[config.mk]
export PLATFORM = ihp-sg13g2
export DESIGN_NAME = ins_rr_merge
export DESIGN_NICKNAME = d
export VERILOG_FILES = /design/src/rtl/ins_rr_merge.sv
export SDC_FILE = /design/constraint.sdc
export NUM_CORES = 1
export LEC_CHECK = 0
export CAP_MARGIN = 5
export CORE_AREA = 18 18 81 84
export CTS_BUF_LIST = sg13g2_buf_4 sg13g2_buf_8
export DETAILED_ROUTE_END_ITERATION = 10
export DIE_AREA = 0 0 99 102
export DONT_BUFFER_PORTS = 1
export RECOVER_POWER = 100
export REMOVE_ABC_BUFFERS = 1
export SLEW_MARGIN = 15
export SYNTH_ARGS = -nofsm -noshare
export SYNTH_HDL_FRONTEND = slang
export SYNTH_SLANG_ARGS = --single-unit
[constraint.sdc]
create_clock -name clk -period 1.9 [get_ports clk]
set_input_delay 0.095 -clock clk [delete_from_list [all_inputs] [get_ports clk]]
set_output_delay 0.095 -clock clk [all_outputs]
set_load 0.02 [all_outputs]
[src/rtl/ins_rr_merge.sv]
// ins_rr_merge: merges NUM_CH valid/ready input channels into one registered
// "ins" output stream. Each output word carries the index of the channel it
// came from. Arbitration is round-robin (RR_MODE=1) or fixed priority with
// the lowest index winning (RR_MODE=0). The output stage is a single register
// slice that sustains one word per cycle and holds its word under backpressure.
module ins_rr_merge #(
    parameter int WIDTH   = 3,
    parameter int NUM_CH  = 4,
    parameter int RR_MODE = 1,
    localparam int CHW    = (NUM_CH > 1) ? $clog2(NUM_CH) : 1
) (
    input  logic                    clk,
    input  logic                    reset,
    input  logic [NUM_CH-1:0]       in_valid,
    output logic [NUM_CH-1:0]       in_ready,
    input  logic [NUM_CH*WIDTH-1:0] in_data,
    output logic                    ins_valid,
    input  logic                    ins_ready,
    output logic [WIDTH-1:0]        ins,
    output logic [CHW-1:0]          ins_ch
);

    // Output register contents and round-robin pointer.
    logic               r_ins_valid;
    logic [WIDTH-1:0]   r_ins;
    logic [CHW-1:0]     r_ins_ch;
    logic [CHW-1:0]     r_ptr;

    // Arbitration and handshake terms.
    logic               w_load_en;
    logic               w_any_grant;
    logic               w_xfer;
    logic [NUM_CH-1:0]  w_mask;
    logic [NUM_CH-1:0]  w_masked;
    logic [NUM_CH-1:0]  w_req;
    logic [NUM_CH-1:0]  w_grant;
    logic [CHW-1:0]     w_grant_idx;
    logic [WIDTH-1:0]   w_grant_data;
    logic [CHW-1:0]     w_ptr_next;

    // The output register may take a new word when it is empty or is being
    // popped in this same cycle.
    assign w_load_en = !r_ins_valid || ins_ready;

    // Round-robin arbiter: requests at or above the pointer take precedence;
    // if none exist, wrap around to the lowest requesting channel. With the
    // mask forced to zero this degenerates into plain lowest-index priority.
    always_comb begin
        // NOTE: every signal written here gets a default first, so no path
        // leaves one unassigned and no latch is inferred.
        w_mask       = '0;
        w_grant      = '0;
        w_grant_idx  = '0;
        w_grant_data = '0;
        for (int c = 0; c < NUM_CH; c++) begin
            w_mask[c] = (RR_MODE != 0) && (c >= int'(r_ptr));
        end
        w_masked    = in_valid & w_mask;
        w_req       = (|w_masked) ? w_masked : in_valid;
        w_any_grant = |w_req;
        // Scan downward so the lowest requesting index is the last one kept.
        for (int c = NUM_CH - 1; c >= 0; c--) begin
            if (w_req[c]) begin
                w_grant     = '0;
                w_grant[c]  = 1'b1;
                w_grant_idx = CHW'(c);
            end
        end
        for (int c = 0; c < NUM_CH; c++) begin
            if (w_grant[c]) begin
                w_grant_data = in_data[c*WIDTH +: WIDTH];
            end
        end
    end

    // Pointer moves to the channel after the one just served, wrapping at the top.
    always_comb begin
        w_ptr_next = '0;
        if (w_grant_idx != CHW'(NUM_CH - 1)) begin
            w_ptr_next = w_grant_idx + 1'b1;
        end
    end

    // Accept only the granted channel, only when the output register can load,
    // and never while reset is asserted.
    assign in_ready = (w_load_en && !reset) ? w_grant : '0;
    assign w_xfer   = w_load_en && w_any_grant && !reset;

    // Output register and arbitration pointer; reset discards any held word.
    always_ff @(posedge clk) begin
        // NOTE: non-blocking assignments keep every register updating from the
        // pre-edge values, independent of statement order.
        if (reset) begin
            r_ins_valid <= 1'b0;
            r_ins       <= '0;
            r_ins_ch    <= '0;
            r_ptr       <= '0;
        end else begin
            if (w_load_en) begin
                r_ins_valid <= w_xfer;
            end
            if (w_xfer) begin
                r_ins    <= w_grant_data;
                r_ins_ch <= w_grant_idx;
                if (RR_MODE != 0) begin
                    r_ptr <= w_ptr_next;
                end
            end
        end
    end

    assign ins_valid = r_ins_valid;
    assign ins       = r_ins;
    assign ins_ch    = r_ins_ch;

endmodule

==> impl_metrics.yaml, run 1 <==
detailed_routing:
  routed_wl_mm: 2.65
  ant_nets: 0
  vias: 579
  drt_iter0_drc: 75
  firstDrtPassIters: 4
  viasPerCell: 6.43
  wire_per_inst_um: 29.4
  drcViolationCount: 0
layout:
  seqCellArea_um2: 392
  drive_above_1_share_pct: 5.56
  final_area_um2: 1170
  nFillCells: 277
  final_util_pct: 29.2
  multi_input_area_um2: 624
  area_delta_synth_final_pct: 6.97
  fin_cells: 90
  num-nets-final: 111
  diodes: 0
grt:
  grt_max_degree: 10
  grt_overflow: 0
  track_usage_pct: 3.83
  grt_pass1_wl_mm: 4.08
  antenna_found_initial: 0
  grt_pass1_vias: 585
power_and_ir_drop:
  cellLeakagePower_nw: 181
  swShare_pct: 22.0
  power_density_nw_per_um2: 367
  power.switching_mw: 0.0945
  seq_power_share_pct: 61.7
  power_frac_comb_pct: 15.9
  ir_drop_v: 0.00134
  fin_total_pwr_mw: 0.430
  clkPwrFrac_pct: 22.4
  intPower_mw: 0.335
worst_setup_path:
  critPathSlowestCell: "and2_1"
  path_cells: "buf_1, nand2_1, a21o_1, a21oi_1, and2_1"
  worst_setup_path_end_kind: "output pin"
  crit_arrival_ns: 1.14
  crit_fanout: 8
  r2r_start: "ins_valid"
  slowest_delay_ns: 0.22
  required_ns: 1.80
  critPathLaunch: "r_ptr[1]"
  critPathLaunchType: "flip-flop"
  crit_buf_inv: 1
  path_class: "reg2out"
  cp_top_family: "compound AO/OA/AOI/OAI gates"
placement:
  pre_cts_ws_ns: 0.825
  dpl.hpwl_mm: 2.21
  portBuffers: 0
  gp_congestion: 0.461
  dp_cells: 86
  place_area_um2: 1120
floorplan:
  num_rows: 17
  initial_core_util_pct: 27.3
  io_pins: 29
  die-width_um: 99
  die-area_um2: 10100
  core-area_um2: 4010
  fp.dieH_um: 102
  tap_cells: 0
logic_synthesis:
  syn_area_per_cell_um2: 13.7
  synth_top_cell_by_area: "dfrbpq_1"
  yosysUniqueCellTypes: 25
  synth_flop_cell: "dfrbpq_1"
  synth-seq-cells: 8
  syn_area_um2: 1090
  synth_area_leaders: "dfrbpq_1 36%, o21ai_1 8.3%, nor2b_1 5.8%"
  synth_top_area_share_pct: 35.8
  synthCells: 80
  ys_seq_area_share_pct: 35.8
  ys_warn_count: 1
  yosysMostFrequentCell: "o21ai_1"
  synthTopCellsByCount: "10 x o21ai_1, 8 x dfrbpq_1, 8 x nand2_1"
timing:
  fin_setup_tns_ns: 0
  max_freq_mhz: 811
  hold_violations: 0
  rsz0062_at_grt: "false"
  drv_slew: 0
  holdWs_ns: 0.0840
  clock-skew-final_ns: 0.00426
  fin_ws_ns: 0.668
  fanout_violations: 0
  min_period_ns: 1.23
  post-route-period-util_pct: 64.9
  max-slew-margin-rel_pct: 86.9
  setup_violations: 0
  tightest_slew_ns: 0.328
min_path:
  hold_start: "ins_ready"
  hold_path_class: "in2reg"
cts:
  root_buffer: "buf_4"
  h-tree-depth: 1
  cts_max_path_buffers: 2
  clock_sinks: 8
  cts_setup_buffers: 0
  clock_latency_ns: 0.17
  numCtsBuffers: 3
  cts_tree: "built"
  clk_pin_slew_ns: 0.04
outcome:
  status: "finished, final reports clean"
run:
  maxCapViolCount: 0
-- logic make-up (layout without fill, tap and decap cells) --
kind of cell           Yosys count  in the layout  share of synthesized area (%)
flip-flops                       8              8                           35.8
other                            1              8                          0.663
AO/OA/AOI/OAI                   25             25                           23.7
buffers and inverters            7             10                           5.64
AND/OR/NAND/NOR                 39             39                           34.2
-- layer usage --
| layer | vias up | part of all wire (%) | track usage [%] | wire length (um) |
|---|---|---|---|---|
| Metal1 | 301 | - | - | - |
| Metal3 | 15 | 52 | 6.35 | 1360 |
| Metal5 | - | 0 | 0 | 0 |
| Metal4 | 0 | 2.8 | 0 | 73 |
| Metal2 | 263 | 46 | 9.21 | 1210 |
-- timing repair --
action                                  4_1_cts  5_1_grt
endpoints found under the setup margin        0        0
resized for setup                             0        0
endpoints found under the hold margin         4        0
hold buffers                                  1        0
-- final timing paths --
check	end	slack, ns	depth (start not counted)
worst max register to register	ins_ch[1]	0.71	6
worst min register to register	r_ptr[1]	0.30	2
worst min-delay path	ins_valid	0.08	2
worst max-delay path	in_ready[0]	0.67	5
-- layout make-up --
cell class                      count  share of cell area (%)
Clock buffer                        3                    3.72
Sequential cell                     8                    33.5
Tie cell                            8                    4.96
Multi-Input combinational cell     64                    53.3
Inverter                            4                    1.86
Timing Repair Buffer                3                    2.64
-- cells in the final DEF, fill, tap and decap left out --
cell / Yosys / routed
o21ai_1: 10 / 10
nand2_1: 8 / 8
dfrbpq_1: 8 / 8
tiehi: 1 / 8
nor2b_1: 7 / 7
a21oi_1: 6 / 7
and2_1: 6 / 6
nor2_1: 4 / 5
inv_1: 4 / 4
a22oi_1: 4 / 4
nand2b_1: 3 / 3
and4_1: 3 / 3
a221oi_1: 3 / 3
buf_4: 0 / 3
nor3_1: 2 / 2
buf_1: 1 / 2
or2_1: 1 / 1
a21o_1: 1 / 1
nor2b_2: 1 / 1
and3_1: 1 / 1
nor4_2: 1 / 1
or3_1: 1 / 1
dlygate4sd3_1: 0 / 1
-- power by group through the flow --
stage	Clock (mW)	Sequential [mW]	Combinational [mW]
finish	0.0964	0.265	0.0684
global route	0.105	0.267	0.0778
CTS	0.0990	0.265	0.0691
detailed placement	0	0.268	0.0669
global placement	0	0.268	0.0651
floorplan	0	0.265	0.0525
-- worst reg2reg max path: stages, from the launching register on --
cell      delay [ns]
dfrbpq_1        0.23
nor2b_1         0.11
nor2_1          0.19
nand2b_1        0.17
buf_1           0.16
a22oi_1         0.12
a21oi_1         0.08
-- state kept, by name, summed over array words and instances, names as in the netlist --
name and flops:
ins_ch 2, ins_valid 1, ins 3, r_ptr 2
No activity file was read; power rests on OpenSTA's default activity.
==> run 2: changes to the inputs <==
--- a/config.mk
+++ b/config.mk
@@ -5,6 +5,7 @@
 export SDC_FILE = /design/constraint.sdc
 export NUM_CORES = 1
 export LEC_CHECK = 0
+export ABC_AREA = 1
 export CAP_MARGIN = 5
 export CORE_AREA = 18 18 81 84
 export CTS_BUF_LIST = sg13g2_buf_4 sg13g2_buf_8
==> constraint.sdc (replaced) <==
create_clock -name clk -period 1.15 [get_ports clk]
set_input_delay 0.0575 -clock clk [delete_from_list [all_inputs] [get_ports clk]]
set_output_delay 0.0575 -clock clk [all_outputs]
set_load 0.02 [all_outputs]
==> run 2 against run 1 <==
Net effect: worst hold slack worse by 0.027 ns; clock power up 60%; sequential share of layout area down 7.0 points; setup slack worse by 0.63 ns; clock-buffer cell count is the same; flip-flop and latch count is the same; core utilization grew 8.1 points.
==> impl_metrics.yaml, run 2 <==
logic_synthesis:
  synthTopCellsByCount: "23 x nand2_1, 17 x inv_1, 11 x nand3_1"
  synth-seq-cells: 8
  synth_area_leaders: "dfrbpq_1 32%, nand2_1 14%, nand3_1 8.1%"
  yosysUniqueCellTypes: 16
  ys_warn_count: 1
  syn_area_um2: 1230
  syn_area_per_cell_um2: 11.5
  synth_top_area_share_pct: 31.9
  synth_flop_cell: "dfrbpq_1"
  yosysMostFrequentCell: "nand2_1"
  synthCells: 107
  synth_top_cell_by_area: "dfrbpq_1"
  ys_seq_area_share_pct: 31.9
grt:
  grt_pass1_wl_mm: 4.03
  track_usage_pct: 3.72
  grt_max_degree: 8
  antenna_found_initial: 0
  grt_overflow: 0
  grt_pass1_vias: 613
cts:
  clock_sinks: 8
  cts_tree: "built"
  clock_latency_ns: 0.16
  h-tree-depth: 1
  clk_pin_slew_ns: 0.03
  root_buffer: "buf_4"
  cts_max_path_buffers: 2
  numCtsBuffers: 3
worst_setup_path:
  required_ns: 1.09
  critPathLaunch: "r_ptr[1]"
  rrSetupSlack_ns: 0.04
  critPathLaunchType: "flip-flop"
  worst_setup_path_end_kind: "output pin"
  crit_arrival_ns: 1.06
  r2r_start: "r_ptr[1]"
  worst_r2r_path_depth: 10
  rr_endpoint: "ins[2]"
  crit_fanout: 5
  path_class: "reg2out"
detailed_routing:
  metal3_length_mm: 1.01
  drcViolationCount: 0
  firstDrtPassIters: 4
  vias: 684
  routed_wl_mm: 2.64
  wl_metal2_mm: 1.57
  wire_per_inst_um: 20.1
  routed-wl-metal4_um: 58
  viasPerCell: 5.22
  ant_nets: 0
  drt_iter0_drc: 58
floorplan:
  io_pins: 29
  core-area_um2: 4010
  initial_core_util_pct: 30.7
  die-area_um2: 10100
  die-width_um: 99
  fp.dieH_um: 102
  num_rows: 17
  tap_cells: 0
layout:
  largest_reg_flops: 3
  final_common_cell: "nand2_1"
  area_delta_synth_final_pct: 21.4
  most-common-layout-cells: "19 x nand2_1, 17 x inv_1, 12 x nand2_2"
  final_area_um2: 1490
  diodes: 0
  fin_cells: 131
  num-nets-final: 152
  drive_above_1_share_pct: 28.2
timing:
  holdWs_ns: 0.0569
  hold_violations: 0
  tightest_slew_ns: 0.235
  post-route-period-util_pct: 96.7
  max-slew-margin-rel_pct: 90.6
  max_freq_mhz: 899
  clock-skew-final_ns: 0.00106
  min_period_ns: 1.11
  setup_violations: 0
  fin_ws_ns: 0.0374
  drv_slew: 0
  fanout_violations: 0
  rsz0062_at_grt: "true"
placement:
  dp_cells: 118
  gp_congestion: 0.447
  pre_cts_ws_ns: -0.0116
  portBuffers: 0
  dpl.hpwl_mm: 2.24
  place_area_um2: 1310
min_path:
  hold_depth: 3
  hold_path_end: "ins[1]"
  hold_start: "reset"
  hold_path_class: "in2reg"
outcome:
  status: "finished, final reports clean"
power_and_ir_drop:
  ir_drop_v: 0.00792
  cellLeakagePower_nw: 158
  power_density_nw_per_um2: 512
run:
  maxCapViolCount: 0
==> run 2: layer usage <==
metal	vias up	global-route usage (%)	part of all wire (%)
Metal5	-	0	0
Metal1	384	-	-
Metal2	288	10.6	59
Metal4	0	0	2.2
Metal3	12	4.91	38
==> run 2: cells by family after synthesis <==
logic type,synth area share [%]
simple gates,50.0
buf+inv,8.41
flops,31.9
other cells,0.590
compound gates,9.14
==> run 2: how the worst max path moves through the flow <==
stage	end	slack [ns]	cells past startpoint
4_1_cts	ins[0]	0.01	10
3_5_place_dp	ins[0]	-0.01	10
5_1_grt	ins[2]	-0.05	10
6_report	in_ready[1]	0.04	7
3_3_place_gp	r_ptr[1]	0.04	8
2_1_floorplan	r_ptr[0]	-0.005	8
==> run 2: timing repair <==
action                     CTS  global route
hold buffers                 1             0
pin swaps                    1             8
setup endpoints to repair    5            11
resized for setup            3            11
setup buffers                2             7
hold endpoints to repair     4             0
==> run 2: per-stage QoR <==
step | power [mW] | setup TNS [ns] | util [%]
6_report | 0.764 | 0 | 37.2
3_3_place_gp | 0.578 | 0 | 32.7
2_1_floorplan | 0.549 | -0.00514 | -
5_1_grt | 0.807 | -0.415 | 37.2
3_5_place_dp | 0.580 | -0.0116 | 32.7
4_1_cts | 0.745 | 0 | 34.8
==> run 2: power breakdown <==
group	internal, mW	switching (mW)
Sequential	0.409	0.0245
Combinational	0.0707	0.105
Clock	0.0952	0.0591
==> run 2: critical path, cell delays in order, from the launching register on <==
cell      delay [ns]
dfrbpq_2        0.22
nand2_2         0.05
nand2_2         0.06
nand3_1         0.08
nand2_2         0.13
buf_1           0.10
nor3_2          0.12
buf_2           0.14
==> run 2: final cells by class <==
class                      count  area [um^2]
clock buffer                   3         43.5
fill                         293         2520
inverter                      18          103
multi-input combinational     80          762
sequential                     8          396
tie                            8         58.1
timing repair buffer          14          131
==> run 3: changes to the inputs <==
--- a/config.mk
+++ b/config.mk
@@ -5,8 +5,7 @@
 export SDC_FILE = /design/constraint.sdc
 export NUM_CORES = 1
 export LEC_CHECK = 0
-export ABC_AREA = 1
-export CAP_MARGIN = 5
+export CAP_MARGIN = 20
 export CORE_AREA = 18 18 81 84
 export CTS_BUF_LIST = sg13g2_buf_4 sg13g2_buf_8
 export DETAILED_ROUTE_END_ITERATION = 10
==> constraint.sdc (replaced) <==
create_clock -name clk -period 1.04 [get_ports clk]
set_input_delay 0.052 -clock clk [delete_from_list [all_inputs] [get_ports clk]]
set_output_delay 0.052 -clock clk [all_outputs]
set_load 0.02 [all_outputs]
==> run 3 against run 2 <==
Net effect: first-iteration DRC count fell by 6.9%; largest cell class unchanged; design area fell by 17%; critical path depth fell by 2; highest routed layer unchanged; non-clock buffer count fell by 5.
==> impl_metrics.yaml, run 3 (synthesis results as in run 1) <==
outcome:
  status: "finished, final reports clean"
detailed_routing:
  ant_nets: 0
  viasPerCell: 6.05
  routed-wl-metal4_um: 37
  wire_per_inst_um: 27.5
  metal3_length_mm: 1.37
  drcViolationCount: 0
  wl_metal2_mm: 1.24
  routed_wl_mm: 2.64
  drt_iter0_drc: 54
  vias: 581
  firstDrtPassIters: 4
power_and_ir_drop:
  intPower_mw: 0.624
  power_frac_comb_pct: 17.4
  clkPwrFrac_pct: 22.4
  fin_total_pwr_mw: 0.804
  power_density_nw_per_um2: 646
  cellLeakagePower_nw: 175
  swShare_pct: 22.4
  ir_drop_v: 0.00316
  seq_power_share_pct: 60.2
  power.switching_mw: 0.180
cts:
  h-tree-depth: 1
  clock_latency_ns: 0.17
  clock_sinks: 8
  clk_pin_slew_ns: 0.04
  cts_tree: "built"
  numCtsBuffers: 3
  cts_max_path_buffers: 2
  root_buffer: "buf_4"
placement:
  dpl.hpwl_mm: 2.10
  place_area_um2: 1140
  gp_congestion: 0.464
  dp_cells: 89
  portBuffers: 0
grt:
  grt_pass1_wl_mm: 3.93
  track_usage_pct: 3.69
  antenna_found_initial: 0
  grt_pass1_vias: 572
  grt_max_degree: 10
  grt_overflow: 0
worst_setup_path:
  crit_arrival_ns: 0.95
  worst_setup_path_end_kind: "output pin"
  path_cells: "buf_2, nand2_1, a21o_1, a21oi_2, and2_2"
  r2r_start: "r_ptr[1]"
  path_class: "reg2out"
  slowest_delay_ns: 0.21
  worst_r2r_path_depth: 6
  rr_endpoint: "ins[1]"
  critPathSlowestCell: "dfrbpq_2"
  required_ns: 0.99
  critPathLaunchType: "flip-flop"
  crit_fanout: 5
  rrSetupSlack_ns: 0.07
  critPathLaunch: "r_ptr[1]"
min_path:
  hold_depth: 2
  hold_path_class: "in2reg"
  hold_start: "reset"
  hold_path_end: "r_ptr[0]"
timing:
  fanout_violations: 0
  post-route-period-util_pct: 96.4
  tightest_slew_ns: 0.197
  hold_violations: 0
  setup_violations: 0
  max_freq_mhz: 998
  max-slew-margin-rel_pct: 92.2
  rsz0062_at_grt: "true"
  drv_slew: 0
  fin_setup_tns_ns: 0
  clock-skew-final_ns: 0.00478
  min_period_ns: 1.00
floorplan:
  core-area_um2: 4010
  initial_core_util_pct: 27.3
  io_pins: 29
  die-width_um: 99
  num_rows: 17
  tap_cells: 0
  die-area_um2: 10100
  fp.dieH_um: 102
layout:
  area_delta_synth_final_pct: 13.8
  num-nets-final: 117
  diodes: 0
  fin_cells: 96
  largest_reg_flops: 3
  most-common-layout-cells: "10 x o21ai_1, 8 x tiehi, 7 x nor2b_1, 7 x nand2_1, 7 x dfrbpq_1"
  multi_input_area_um2: 642
  final_common_cell: "o21ai_1"
  seqCellArea_um2: 394
  nFillCells: 279
  final_area_um2: 1240
  drive_above_1_share_pct: 14.6
  final_util_pct: 31.0
run:
  maxCapViolCount: 0
[run 3: changes by cell type in the layout (fill, tap and decap cells not counted), sizes merged, moves of 3 or more]
cell,previous run,this run
o21ai,1,10
inv,18,4
and2,0,6
buf,16,11
nor3,7,2
a221oi,0,3
and4,0,3
nor2b,4,8
a22oi,0,4
nand2,31,8
nand3,11,0
nor2,16,5
[run 3: worst max-delay path by stage]
stage	cells after the start	end	slack (ns)
3_3_place_gp	6	ins[1]	0.08
6_report	5	in_ready[0]	0.04
4_1_cts	5	in_ready[0]	0.03
5_1_grt	5	in_ready[0]	-0.01
2_1_floorplan	5	ins_ch[1]	0.12
3_5_place_dp	6	ins[0]	0.03
[run 3: metrics by stage]
step                      hold WS [ns]  setup WS (ns)
after floorplan                  0.105          0.120
after global placement           0.110         0.0751
after detailed placement         0.112         0.0349
after CTS                       0.0360         0.0267
after global routing            0.0326        -0.0139
final                           0.0315         0.0379
[run 3: power groups by stage]
stage	clock network [mW]	registers, mW	logic (mW)
4_1_cts	0.183	0.485	0.129
3_5_place_dp	0	0.489	0.123
2_1_floorplan	0	0.485	0.0959
3_3_place_gp	0	0.488	0.123
5_1_grt	0.201	0.487	0.157
6_report	0.180	0.484	0.140
[run 3: final cells by class]
type,count,share of cell area (%)
Multi-Input combinational cell,64,51.6
Inverter,4,1.75
Timing Repair Buffer,9,6.85
Sequential cell,8,31.6
Tie cell,8,4.66
Clock buffer,3,3.50
[run 3: worst max-delay path: cells and delay by family, from the launching register on]
kind	cells	cell delay (ns)
AOI/OAI and AO/OA	2	0.25
buffers and inverters	1	0.09
and+or+nand+nor	2	0.23
DFF	1	0.21
[run 3: routing by layer]
layer   global-route usage [%]  vias up  share of wire (%)
Metal5                       0        -                  0
Metal4                       0        0                1.4
Metal3                    6.47        8                 52
Metal2                    8.46      259                 47
Metal1                       -      314                  -
[run 3: repair_timing]
item	in CTS	in global routing
pin swaps	0	3
endpoints found under the setup margin	3	4
gates cloned	0	0
hold endpoints to repair	4	0
hold buffers	1	0
gates resized for setup	2	3
setup buffers	0	3
